### src/rtl/regfile_wb_arbiter.sv
// regfile_wb_arbiter: write-side arbiter for the 32x32 general-register file.
// Merges two producers into the single register-file write port:
//   port 0 (ALU)  : priority, never buffered; stalls on WAW hazard with FIFO
//   port 1 (LSU)  : buffered in a DEPTH-entry FIFO, drained when p0 idles,
//                   on a WAW hazard, or after STARVE_LIMIT starved cycles
// Writes to x0 are dropped. o_pending lists destinations still in flight.
// Ports:
//   clk, rst                      clock, synchronous active-high reset
//   i_p0_valid/o_p0_ready/i_p0_rd/i_p0_data   ALU result handshake
//   i_p1_valid/o_p1_ready/i_p1_rd/i_p1_data   LSU result handshake
//   o_we/o_waddr/o_wdata          registered register-file write port
//   o_pending                     in-flight destination mask (bit 0 = 0)
//   o_draining                    high while the FIFO is being force-drained
module regfile_wb_arbiter #(
  parameter int DEPTH        = 4,
  parameter int STARVE_LIMIT = 8
) (
  input  logic        clk,
  input  logic        rst,
  input  logic        i_p0_valid,
  output logic        o_p0_ready,
  input  logic [4:0]  i_p0_rd,
  input  logic [31:0] i_p0_data,
  input  logic        i_p1_valid,
  output logic        o_p1_ready,
  input  logic [4:0]  i_p1_rd,
  input  logic [31:0] i_p1_data,
  output logic        o_we,
  output logic [4:0]  o_waddr,
  output logic [31:0] o_wdata,
  output logic [31:0] o_pending,
  output logic        o_draining
);
  localparam int PW = $clog2(DEPTH);
  localparam int CW = $clog2(DEPTH + 1);
  localparam int SW = $clog2(STARVE_LIMIT + 1);

  typedef enum logic [0:0] {NORMAL = 1'b0, DRAIN = 1'b1} state_t;

  state_t        state;
  logic [4:0]    mem_rd   [DEPTH];
  logic [31:0]   mem_data [DEPTH];
  logic [PW-1:0] rptr, wptr;
  logic [CW-1:0] count, count_nxt;
  logic [SW-1:0] starve;

  logic [DEPTH-1:0] slot_vld;
  logic full, empty, conflict;
  logic p0_wr, push, pop, enter_drain;

  assign full  = (count == CW'(DEPTH));
  assign empty = (count == '0);

  // A slot holds a live entry when its distance from the head is below the
  // occupancy; this works for any pointer wrap position.
  always_comb begin
    slot_vld = '0;
    for (int i = 0; i < DEPTH; i++)
      slot_vld[i] = (CW'(PW'(PW'(i) - rptr)) < count);
  end

  // WAW check against FIFO contents as they stand before this cycle's push.
  always_comb begin
    conflict = 1'b0;
    if (i_p0_rd != 5'd0)
      for (int i = 0; i < DEPTH; i++)
        if (slot_vld[i] && (mem_rd[i] == i_p0_rd)) conflict = 1'b1;
  end

  always_comb begin
    o_pending = '0;
    for (int i = 0; i < DEPTH; i++)
      if (slot_vld[i]) o_pending[mem_rd[i]] = 1'b1;
    if (o_we) o_pending[o_waddr] = 1'b1;
    o_pending[0] = 1'b0;
  end

  assign o_p1_ready = !full;
  assign o_p0_ready = (state == NORMAL) && !conflict;
  assign o_draining = (state == DRAIN);

  assign p0_wr = i_p0_valid && o_p0_ready && (i_p0_rd != 5'd0);
  // p0_wr already implies NORMAL, so in NORMAL the FIFO pops only when p0 idles.
  assign pop   = !empty && ((state == DRAIN) || !p0_wr);
  // Full blocks the push even if a pop frees a slot this cycle.
  assign push  = i_p1_valid && !full && (i_p1_rd != 5'd0);

  assign count_nxt = count + CW'(push) - CW'(pop);

  assign enter_drain = (state == NORMAL) &&
                       ((i_p0_valid && conflict) || (starve == SW'(STARVE_LIMIT)));

  // Storage carries no reset; only pointers and occupancy define validity.
  always_ff @(posedge clk) begin
    if (push) begin
      mem_rd[wptr]   <= i_p1_rd;
      mem_data[wptr] <= i_p1_data;
    end
  end

  always_ff @(posedge clk) begin
    if (rst) begin
      state   <= NORMAL;
      rptr    <= '0;
      wptr    <= '0;
      count   <= '0;
      starve  <= '0;
      o_we    <= 1'b0;
      o_waddr <= '0;
      o_wdata <= '0;
    end else begin
      if (push) wptr <= wptr + 1'b1;
      if (pop)  rptr <= rptr + 1'b1;
      count <= count_nxt;

      o_we <= p0_wr || pop;
      if (p0_wr) begin
        o_waddr <= i_p0_rd;
        o_wdata <= i_p0_data;
      end else if (pop) begin
        o_waddr <= mem_rd[rptr];
        o_wdata <= mem_data[rptr];
      end

      case (state)
        NORMAL: if (enter_drain) state <= DRAIN;
        // Leave as soon as the FIFO will be empty, so pushes arriving while
        // draining keep the drain going.
        DRAIN:  if (count_nxt == '0) state <= NORMAL;
        default: state <= NORMAL;
      endcase

      if (enter_drain || pop || empty)
        starve <= '0;
      else if ((state == NORMAL) && p0_wr && (starve != SW'(STARVE_LIMIT)))
        starve <= starve + 1'b1;
    end
  end
endmodule

### config.mk
export PLATFORM = asap7
export DESIGN_NAME = regfile_wb_arbiter
export DESIGN_NICKNAME = d
export VERILOG_FILES = /design/src/rtl/regfile_wb_arbiter.sv
export SDC_FILE = /design/constraint.sdc
export NUM_CORES = 1
export LEC_CHECK = 0
export ABC_AREA = 1
export BUFFER_PORTS_ARGS = -buffer_cell BUFx2_ASAP7_75t_R
export CORE_MARGIN = 1
export CORE_UTILIZATION = 48
export CORNER = WC
export CTS_BUF_LIST = BUFx8_ASAP7_75t_R BUFx16f_ASAP7_75t_R
export DETAILED_ROUTE_END_ITERATION = 10
export PLACE_DENSITY = 0.81
export SKIP_LAST_GASP = 1
export SYNTH_ARGS = -nofsm -noshare
export SYNTH_HDL_FRONTEND = slang
export SYNTH_SLANG_ARGS = --single-unit
### constraint.sdc
# times in ps, capacitances in fF
create_clock -name clk -period 840 [get_ports clk]
set_clock_uncertainty 20 [all_clocks]
set_input_delay 210 -clock clk [delete_from_list [all_inputs] [get_ports clk]]
set_output_delay 210 -clock clk [all_outputs]
set_load 2 [all_outputs]
Word level (Yosys, flattened, before mapping)
Memory sizes are Yosys's and may differ from the RTL's. A register that Yosys moved wholly into a read port is not among the register bits.
Cells that the tools add are included.
Widths: inputs -> output; s select.
{"block": "word_totals", "ff_bits": 50, "mem_bits_rw": 148, "inputBits": 78, "out_inout_bits": 73, "word_cells": 112, "mem_count": 2}
{"name": "mem_data", "words": 4, "word_bits": 32, "read_ports": 1, "rd_clocked_by_memory_dff": 1, "write_ports": 1, "line_no": "42", "text": "logic [31:0] mem_data [DEPTH];"}
{"name": "mem_rd", "words": 4, "word_bits": 5, "read_ports": 5, "rd_clocked_by_memory_dff": 1, "write_ports": 1, "line_no": "41", "text": "logic [4:0] mem_rd [DEPTH];"}
{"block": "classes", "addsub": 9, "n_lt_le_gt_ge": 14, "eq_ne": 7, "mux": 33, "bitwise_logic": 5, "n_reduce_logical": 34}
{"op": "$mux 32", "count": 7}
{"op": "$or 32x32->32", "count": 4}
{"op": "$lt 5x6->1 const B", "count": 5}
{"op": "$demux 1 s5", "count": 5}
{"op": "$ge 5x1->1 const B", "count": 5}
{"op": "$eq 5x5->1", "count": 4}
{"op": "$logic_and 1x1->1", "count": 19}
{"op": "$mux 1", "count": 14}
{"op": "$lt 2x3->1", "count": 4}
{"op": "$mux 5", "count": 2}
{"op": "$reduce_bool 5->1", "count": 2}
{"op": "$mux 2", "count": 4}
{"op": "$logic_not 3->1", "count": 2}
{"op": "$logic_or 1x1->1", "count": 5}
{"op": "$add 2x1->2 const B", "count": 2}
{"op": "$add 4x1->4 const B", "count": 1}
{"op": "$eq 4x4->1 const B", "count": 1}
{"op": "$logic_not 1->1", "count": 4}
{"op": "$ne 4x4->1 const B", "count": 1}
{"op": "$sub 1x2->2 const A", "count": 2}
{"op": "$sub 2x2->2 const A", "count": 2}
{"op": "$add 3x1->3", "count": 1}
{"op": "$eq 3x3->1 const B", "count": 1}
{"op": "$sub 3x1->3", "count": 1}
{"op": "other kinds (4)", "count": 4}

Depth between registers and ports, before layout
Gate-level depths: netlist of the first run.
{"block": "logic_depth", "ltp_word": 19, "ltp_mapped": 18, "mapped_depth_nobuf": 16}

Worst setup path after synthesis of the first run
OpenSTA, ideal clock, no wires.
{"block": "synth_timing", "path_kind": "input to register", "from": "input port i_p0_rd[1]", "to": "register state, in the netlist o_draining", "setup_ps": 30.0, "arrival_time_ps": 715.3, "required_time_ps": 790.0, "slack_ps": 74.7, "stages": 15, "n_path_buf": 2, "path_cell_list": "BUFx3 INVx1 AND5x1 INVx1 NAND2x1 INVx1 NAND3x1 BUFx5 AOI21x1 OAI21x1 INVx1 FAx1 XNOR2x2 AND3x1 AOI21x1"}
{"block": "synth_between", "elab_chain_len": 18, "elab_cells_between_ends": 29, "cone_classes": "add/sub: 1; eq/ne: 4; mux: 8; reduce/logical: 16"}
{"item": "start, declared", "line_no": "22", "text": "input logic [4:0] i_p0_rd,"}
{"item": "$eq 5x5->1", "line_no": "67", "text": "if (slot_vld[i] && (mem_rd[i] == i_p0_rd)) conflict = 1'b1;"}
{"item": "$logic_and 1x1->1", "line_no": "67"}
{"item": "$mux 1 (4 in a row)", "line_no": "67"}
{"item": "$mux 1", "line_no": "65", "text": "if (i_p0_rd != 5'd0)"}
{"item": "$logic_not 1->1", "line_no": "79", "text": "assign o_p0_ready = (state == NORMAL) && !conflict;"}
{"item": "$logic_and 1x1->1", "line_no": "79"}
{"item": "$logic_and 1x1->1 (2 in a row)", "line_no": "82", "text": "assign p0_wr = i_p0_valid && o_p0_ready && (i_p0_rd != 5'd0);"}
{"item": "$logic_not 1->1", "line_no": "84", "text": "assign pop = !empty && ((state == DRAIN) || !p0_wr);"}
{"item": "$logic_or 1x1->1", "line_no": "84"}
{"item": "$logic_and 1x1->1", "line_no": "84"}
{"item": "$sub 3x1->3", "line_no": "88", "text": "assign count_nxt = count + CW'(push) - CW'(pop);"}
{"item": "$logic_not 3->1", "line_no": "129", "text": "DRAIN: if (count_nxt == '0) state <= NORMAL;"}
{"item": "$mux 1", "line_no": "129"}
{"item": "$pmux 1 s2 *", "line_no": "125", "text": "case (state)"}
{"item": "end signal, assigned", "line_no": "126", "text": "NORMAL: if (enter_drain) state <= DRAIN;"}
{"item": "end signal, assigned", "line_no": "129"}
{"item": "end signal, assigned", "line_no": "130", "text": "default: state <= NORMAL;"}
{"item": "end, declared", "line_no": "40", "text": "state_t state;"}
Mark *: on every way between the ends. The rest lies on a longest branch, timed or not.
A chain may end at the register's enable or synchronous reset.

Worst setup path after layout of the first run
{"block": "layout_timing", "from": "register count[1]", "to": "output port o_pending[4]"}
{"block": "layout_between", "elab_chain_len": 10, "elab_cells_between_ends": 13, "cone_classes": "order compare: 4; mux: 5; bitwise: 4"}
{"item": "start, declared", "line_no": "44", "text": "logic [CW-1:0] count, count_nxt;"}
{"item": "start signal, assigned", "line_no": "114", "text": "count <= count_nxt;"}
{"item": "$lt 2x3->1", "line_no": "59", "text": "slot_vld[i] = (CW'(PW'(PW'(i) - rptr)) < count);"}
{"item": "$mux 32", "line_no": "73", "text": "if (slot_vld[i]) o_pending[mem_rd[i]] = 1'b1;"}
{"item": "$or 32x32->32 (no line)"}
{"item": "$mux 32", "line_no": "73"}
{"item": "$or 32x32->32 (no line)"}
{"item": "$mux 32", "line_no": "73"}
{"item": "$or 32x32->32 (no line)"}
{"item": "$mux 32 *", "line_no": "73"}
{"item": "$or 32x32->32 (no line)"}
{"item": "$mux 32 *", "line_no": "74", "text": "if (o_we) o_pending[o_waddr] = 1'b1;"}
{"item": "end, declared", "line_no": "31", "text": "output logic [31:0] o_pending,"}
Marked as above.

==> results.cfg, run 1 <==
[global_routing]
grt_pass1_wl_um = 5440
grt_max_degree = 71
grt_use_m2_pct = 22.7
gr-total-overflow = 0
gr-max-usage-layer = M2
grt_usage_pct = 10.2
grt_pass1_vias = 10900
m4_usage_pct = 3.29
use_m3_pct = 20.5

[hold_path]
worstHoldPathType = flip-flop to flip-flop

[setup_path]
crit_chain = BUFx2, AND3x4, AOI21x1, AND3x2, AO22x1, AO221x1, AO21x1, BUFx2
crit_top_cell = BUFx2
critPathMaxStageDelay_ps = 118
critical_path_class = flip-flop to primary output
crit_required_ps = 610
start_kind = flip-flop
arrival_ps = 594
endpoint_kind = primary output
critical-path-slowest-cell = DFFHQNx2
cp_max_fo = 7

[detailed_routing]
drc_errors = 0
drt_iter0_drc = 398
dr.pass1.iters = 4
final_antenna_net_count = 0
wire_per_inst_um = 2.27
via_per_inst = 7.73
drt-total-wl_um = 3490
vias = 11900

[layout]
final_util_pct = 54.0
syn_to_final_growth_pct = 11.3
final_cells = 1537
drive_above_1_share_pct = 22.1
seqCellArea_um2 = 58.4
fillers = 1631
design_area_um2 = 177
diodes = 0
multiInputGateArea_um2 = 87.8
nNetsFinal = 1469
most-common-layout-cells = AO21x1, NOR2x1, DFFHQNx1
final_common_cell = AO21x1

[logic_synthesis]
synth_top_area_cell = DFFHQNx1
avgSynthCellArea_um2 = 0.125
ys_warn_count = 1
synth_compound_area_share_pct = 30.3
ys_seq_area_share_pct = 36.6
ys_ff_latch = 200
synth_comb_area_leader = compound AO/OA/AOI/OAI gates
synth_xor_area_share_pct = 2.65
ys_types = 44
synthTopCellsByArea = DFFHQNx1, AO21x1, NOR2x1, AO221x1, AND3x1
synth_top_area_share_pct = 36.6
syn_nets = 1357
syn_area_um2 = 159
yosys.area_share.adder_pct = 0.128
yosys.area_share.simple_pct = 21.9
syn_inst = 1278

[die]
coreArea_um2 = 328
die_w_um = 20.2
dieHeight_um = 20.2
rows = 67
start_util_pct = 48.5
dieArea_um2 = 409
ios = 151

[timing]
fin_crit_ps = 824
drv_slew = 0
fmax_mhz = 1210
holdWs_ps = 81.8
slew-limit-headroom_pct = 20.1
tightest_slew_ps = 256
setup_tns_ps = 0
hold_viol = 0
rsz0062_at_grt = false
fin_crit_sh_pct = 98.1
setup_viol = 0

[clock_tree]
clk_pin_slew_ps = 22
clock-sinks = 200
root_buffer = BUFx8
cts_inserted_buffers = 17
cts_tree = built
clk_latency_ps = 115
htree_levels = 4
ctsLongestPathBuffers = 2
postCtsHoldBufs = 0

[place]
dp.cells = 1494
port_buffers = 149
gp_congestion = 0.609
dp_hpwl_um = 2480
placed_area_um2 = 168

[power]
peakVddDrop_mv = 2.71
p_leak_nw = 2050
p_per_area_nw_per_um2 = 7400

[run]
cap_violations = 0

[run_status]
run_status = finished, final reports clean
==> critical path: cells and delay by family, from the launching register on <==
family	cells	cell delay, ps
buffers and inverters	2	86
AND/OR/NAND/NOR	2	130
flip-flops	1	118
AO/OA/AOI/OAI	4	145
==> through the flow <==
step                worst slack, ps  power (W)
floorplan                      74.7   0.000997
global route                   3.08    0.00135
detailed placement             60.8    0.00107
CTS                            4.12    0.00130
finish                         16.3    0.00131
global placement               72.3    0.00107
==> timing repair <==
item / in CTS / in global routing
resized for setup: 7 / 2
endpoints found under the hold margin: 0 / 0
setup buffers: 1 / 10
cloned: 0 / 0
setup endpoints to repair: 21 / 14
==> Yosys cell counts, drive strengths merged <==
master  count
AO22        1
AND5        1
AOI22      18
OA21       20
INV        99
FA          1
OR2         1
NOR2      209
AND3       64
OR3        18
AO32        1
XOR2       14
XNOR2      12
NOR3        5
BUF        92
NAND3       9
AND4        5
TIELO       1
AOI21      42
AND2       19
OAI22       2
AO221      51
OAI21      11
NAND2      47
AOI211      2
AO21      333
DFFHQN    200
==> metal layers <==
layer  vias up  part of all wire (%)  wire length (µm)
M3         906                    48              1670
M6           2                 0.057                 2
M2        6224                    36              1240
M1        4584                     -                 -
M5           6                   4.5               157
M7           -                 0.029                 1
M4         166                    12               419
==> path summary, 6_finish.rpt <==
check	slack, ps	start	cells after the start	end
max	16	count[1]	8	o_pending[4]
min reg2reg	82	o_wdata[8]	3	o_wdata[8]
max reg2reg	163	count[1]	13	o_draining
min	82	o_wdata[8]	3	o_wdata[8]
==> sequential cells by signal (all words and copies together) (netlist names), named ones only <==
register    cells
count           3
starve          4
o_waddr         5
o_draining      1
o_wdata        32
rptr            2
o_we            1
mem_data      128
wptr            2
mem_rd         20
==> where the power goes <==
part | internal, W | total, W | switching (W)
logic | 0.000278 | 0.000575 | 0.000296
clock network | 0.000138 | 0.000231 | 0.0000930
registers | 0.000415 | 0.000505 | 0.0000890
==> logic make-up (layout without fill, tap and decap cells) <==
logic type / count (synthesis) / count (layout)
adder cells (fa/ha/maj): 1 / 1
other: 1 / 1
buffers and inverters: 191 / 316
AO/OA/AOI/OAI: 481 / 481
XOR/XNOR: 26 / 26
flip-flops: 200 / 200
AND/OR/NAND/NOR: 378 / 378
==> layout make-up <==
| class | instances | share of cell area [%] |
|---|---|---|
| inverters | 99 | 2.58 |
| flip-flops and latches | 200 | 33.0 |
| tie cells | 1 | 0.0247 |
| well taps | 134 | 2.21 |
| repair buffers | 185 | 7.91 |
| multi-input cells | 886 | 49.5 |
| clock inverters | 11 | 1.08 |
| clock buffers | 21 | 3.72 |
(Power assumes the default switching activity.)
==> inputs of run 2 (changes only) <==
==> constraint.sdc (replaced) <==
# times in ps, capacitances in fF
create_clock -name clk -period 990 [get_ports clk]
set_clock_uncertainty 20 [all_clocks]
set_input_delay 247.5 -clock clk [delete_from_list [all_inputs] [get_ports clk]]
set_output_delay 247.5 -clock clk [all_outputs]
set_load 2 [all_outputs]
==> run 2 against run 1 <==
Clock power is 19% lower. Register-to-register slack better by 87 ps. Total power is 16% lower. Critical path depth is 2 higher. Critical path type unchanged. Global-route usage is 0.19 points lower. Utilization is 0.90 points lower. Final cell count is 1.4% lower. Die area stayed put. Hold slack worse by 0.83 ps. Non-clock buffer count is 20 lower. Via count is 3.6% lower. Largest power group unchanged. Flip-flop and latch count stayed put.
==> results.cfg, run 2 (same netlist as run 1, synthesis figures left out) <==
[place]
port_buffers = 149
dp_hpwl_um = 2400
gp_congestion = 0.594

[timing]
tightest_slew_ps = 261
setup_tns_ps = 0
fmax_mhz = 1090
setup_viol = 0
drv_slew = 0
fin_crit_sh_pct = 92.8
fin_crit_ps = 918
slew-limit-headroom_pct = 18.3
hold_viol = 0
rsz0062_at_grt = false

[clock_tree]
postCtsHoldBufs = 0
cts_inserted_buffers = 17
htree_levels = 4
clock-sinks = 200
ctsLongestPathBuffers = 2
cts_setup_buffers = 0
clk_latency_ps = 114
root_buffer = BUFx8
cts_tree = built
clk_pin_slew_ps = 21
cts_resized = 0

[detailed_routing]
drt_iter0_drc = 352
via_per_inst = 7.56
dr.pass1.iters = 4
drt-total-wl_um = 3400
wire_per_inst_um = 2.24
final_antenna_net_count = 0
vias = 11500
drc_errors = 0

[die]
coreArea_um2 = 328
ios = 151
dieArea_um2 = 409
start_util_pct = 48.5
die_w_um = 20.2
dieHeight_um = 20.2
rows = 67

[layout]
final_common_cell = AO21x1
drive_above_1_share_pct = 20.1
multiInputGateArea_um2 = 87.7
nNetsFinal = 1449
seqCellArea_um2 = 58.4
regMostFlops = mem_data
most-common-layout-cells = AO21x1, NOR2x1, DFFHQNx1
syn_to_final_growth_pct = 9.44
final_util_pct = 53.1
fillers = 1685
diodes = 0
reg.largest.list = mem_data (128), o_wdata (32), mem_rd (20)
largest_register_ffs = 128

[hold_path]
holdPathStages = 3
hold_start = o_wdata[8]
min_to = o_wdata[8]
worstHoldPathType = flip-flop to flip-flop

[setup_path]
endpoint_kind = primary output
worstSetupStartpoint = count[1]
crit_required_ps = 723
reg2reg_depth = 13
critical_path_class = flip-flop to primary output
start_kind = flip-flop
r2r_start = rptr[1]
arrival_ps = 651
rrSetupSlack_ps = 251
r2r-end = o_draining
cp_max_fo = 7

[power]
p_leak_nw = 2000
peakVddDrop_mv = 2.14
p_per_area_nw_per_um2 = 6290

[global_routing]
grt_pass1_vias = 10700
grt_pass1_wl_um = 5340
gr-total-overflow = 0
grt_usage_pct = 10.0
grt_max_degree = 76

[run]
cap_violations = 0

[run_status]
run_status = finished, final reports clean
-- run 2: final cells by class --
class	instances	area share [%]
repair buffers	165	7.00
tie cells	1	0.0251
clock buffers	22	3.80
inverters	99	2.62
well taps	134	2.24
clock inverters	9	0.510
flip-flops and latches	200	33.5
multi-input cells	886	50.3
-- run 2: critical path: stages (launching register included) --
cell and delay (ps):
DFFHQNx1 153, INVx6 34, AOI21x1 27, OAI21x1 47, AND3x1 51, INVx1 47
NOR2x1 26, AO21x1 35, AO221x1 46, AO21x1 34, BUFx2 34
-- run 2: report_power, final --
part | internal [W] | total (W) | switching (W)
Combinational | 0.000231 | 0.000471 | 0.000239
Sequential | 0.000352 | 0.000436 | 0.0000835
Clock | 0.000114 | 0.000188 | 0.0000736
-- run 2: per-layer routing --
layer | global-route usage (%) | wire, µm | vias to the layer above
M1 | - | - | 4543
M2 | 22.6 | 1250 | 6049
M3 | 19.8 | 1610 | 735
M4 | 3.24 | 385 | 128
M5 | 3.43 | 153 | 0
M6 | 0 | 0 | 0
M7 | 0 | 0 | -
-- run 2: how the worst max path moves through the flow --
stage	end	slack, ps	cells past startpoint
6_report	o_pending[8]	72	10
5_1_grt	o_pending[12]	47	10
4_1_cts	o_pending[8]	73	10
3_5_place_dp	o_draining	140	12
3_3_place_gp	o_draining	152	13
2_1_floorplan	o_draining	187	15
-- run 2: through the flow --
stage | setup slack, ps | cell area, µm² | total power (W) | std cells | hold slack (ps)
2_1_floorplan | 187 | 159 | 0.000847 | 1278 | 78.7
3_3_place_gp | 152 | 167 | 0.000903 | 1485 | 80.8
3_5_place_dp | 140 | 167 | 0.000909 | 1485 | 81.1
4_1_cts | 72.8 | 174 | 0.00109 | 1516 | 81.9
5_1_grt | 46.9 | 174 | 0.00113 | 1516 | 86.8
6_report | 71.6 | 174 | 0.00110 | 1516 | 80.9
==> inputs of run 3 (changes only) <==
--- a/config.mk
+++ b/config.mk
@@ -10,7 +10,7 @@
 export CORE_MARGIN = 1
 export CORE_UTILIZATION = 48
 export CORNER = WC
-export CTS_BUF_LIST = BUFx8_ASAP7_75t_R BUFx16f_ASAP7_75t_R
+export CTS_BUF_LIST = BUFx8_ASAP7_75t_R
 export DETAILED_ROUTE_END_ITERATION = 10
 export PLACE_DENSITY = 0.81
 export SKIP_LAST_GASP = 1
==> run 3 against run 2 <==
Clock-buffer cell count fell by 3. Die area unchanged. Combinational power hardly changed. Largest power group unchanged. Sequential power barely moved. Global-route usage is 0.11 points lower. Critical path type unchanged. Clock power shrank 37%. Largest cell class unchanged. Hold slack better by 0.12 ps. Setup slack better by 16 ps. Sequential share of layout area grew 0.59 points.
==> results.cfg, run 3 (same netlist as run 1, synthesis figures left out) <==
[detailed_routing]
drc_errors = 0
dr.pass1.iters = 4
vias = 11500
via_per_inst = 7.57
wire_per_inst_um = 2.21
final_antenna_net_count = 0
drt-total-wl_um = 3360
drt_iter0_drc = 358

[power]
p_leak_nw = 1920
intPower_w = 0.000636
p_seq_share_pct = 42.5
swShare_pct = 37.6
power_frac_comb_pct = 45.9
clock_power_share_pct = 11.6
p_per_area_nw_per_um2 = 5980
peakVddDrop_mv = 1.71
netSwitchingPower_w = 0.000385

[global_routing]
grt_pass1_vias = 10600
grt_pass1_wl_um = 5300
grt_usage_pct = 9.94
m4_usage_pct = 3.24
use_m3_pct = 19.4
grt_use_m2_pct = 22.6
grt_max_degree = 76
gr-max-usage-layer = M2
gr-total-overflow = 0

[die]
start_util_pct = 48.5
dieHeight_um = 20.2
ios = 151
rows = 67
dieArea_um2 = 409
die_w_um = 20.2
coreArea_um2 = 328

[clock_tree]
cts_inserted_buffers = 17
cts_tree = built
cts_setup_buffers = 0
clk_latency_ps = 95
htree_levels = 4
postCtsHoldBufs = 0
clock-sinks = 200
clk_pin_slew_ps = 29
ctsLongestPathBuffers = 2
cts_resized = 0
root_buffer = BUFx8

[setup_path]
cp_max_fo = 7
crit_required_ps = 723
start_kind = flip-flop
critical_path_class = flip-flop to primary output
reg2reg_depth = 13
endpoint_kind = primary output
arrival_ps = 635

[layout]
largest_register_ffs = 128
regMostFlops = mem_data
diodes = 0
fillers = 1695
drive_above_1_share_pct = 20.1
most-common-layout-cells = AO21x1, NOR2x1, DFFHQNx1
nNetsFinal = 1449
final_common_cell = AO21x1
syn_to_final_growth_pct = 7.54
reg.largest.list = mem_data (128), o_wdata (32), mem_rd (20)

[timing]
holdWs_ps = 81.1
rsz0062_at_grt = false
fin_crit_sh_pct = 91.1
drv_slew = 0
tightest_slew_ps = 258
fmax_mhz = 1110
fin_crit_ps = 902
setup_tns_ps = 0
hold_viol = 0
slew-limit-headroom_pct = 19.3
setup_viol = 0

[hold_path]
holdPathStages = 3
worstHoldPathType = flip-flop to flip-flop

[run]
cap_violations = 0

[run_status]
run_status = finished, final reports clean

[place]
gp_congestion = 0.594
dp_hpwl_um = 2400
port_buffers = 149
[run 3: metal layers]
| layer | routed length, µm | share of wire [%] |
|---|---|---|
| M2 | 1260 | 37 |
| M3 | 1560 | 46 |
| M4 | 386 | 12 |
| M5 | 154 | 4.6 |
| M6 | 0 | 0 |
| M7 | 0 | 0 |
[run 3: final timing paths]
kind	start	endpoint	slack (ps)
hold reg to reg	o_wdata[8]	o_wdata[8]	81
hold / removal	o_wdata[8]	o_wdata[8]	81
setup reg to reg	rptr[1]	o_draining	253
setup / recovery	count[1]	o_pending[8]	88
[run 3: worst max-delay path, cell delays in order (launching register included)]
cell,delay (ps)
DFFHQNx1,155
INVx6,34
AOI21x1,27
OAI21x1,47
AND3x1,51
INVx1,47
NOR2x1,25
AO21x1,35
AO221x1,46
AO21x1,34
BUFx2,34
[run 3: layout make-up]
type / instances / area [µm²] / area share [%]
Timing Repair Buffer: 165 / 12.2 / 7.12
Inverter: 99 / 4.56 / 2.67
Clock inverter: 12 / 1.15 / 0.673
Sequential cell: 200 / 58.4 / 34.1
Tie cell: 1 / 0.0437 / 0.0255
Tap cell: 134 / 3.91 / 2.28
Clock buffer: 19 / 3.32 / 1.94
Multi-Input combinational cell: 886 / 87.7 / 51.2
[run 3: power groups by stage]
stage | clock network, W | logic (W) | registers, W
after global routing | 0.000126 | 0.000494 | 0.000440
after floorplan | 0 | 0.000432 | 0.000414
after detailed placement | 0 | 0.000468 | 0.000441
after CTS | 0.000120 | 0.000470 | 0.000434
final | 0.000119 | 0.000470 | 0.000435
after global placement | 0 | 0.000463 | 0.000440
[run 3: per-stage QoR]
step,instances,util [%],total power (W),cell area (µm²),worst slack (ps)
finish,1516,52.2,0.00102,171,87.8
global route,1516,52.2,0.00106,171,60.1
CTS,1516,52.2,0.00102,171,90.1
detailed placement,1485,50.8,0.000909,167,140
global placement,1485,50.8,0.000903,167,152
floorplan,1278,-,0.000847,159,187
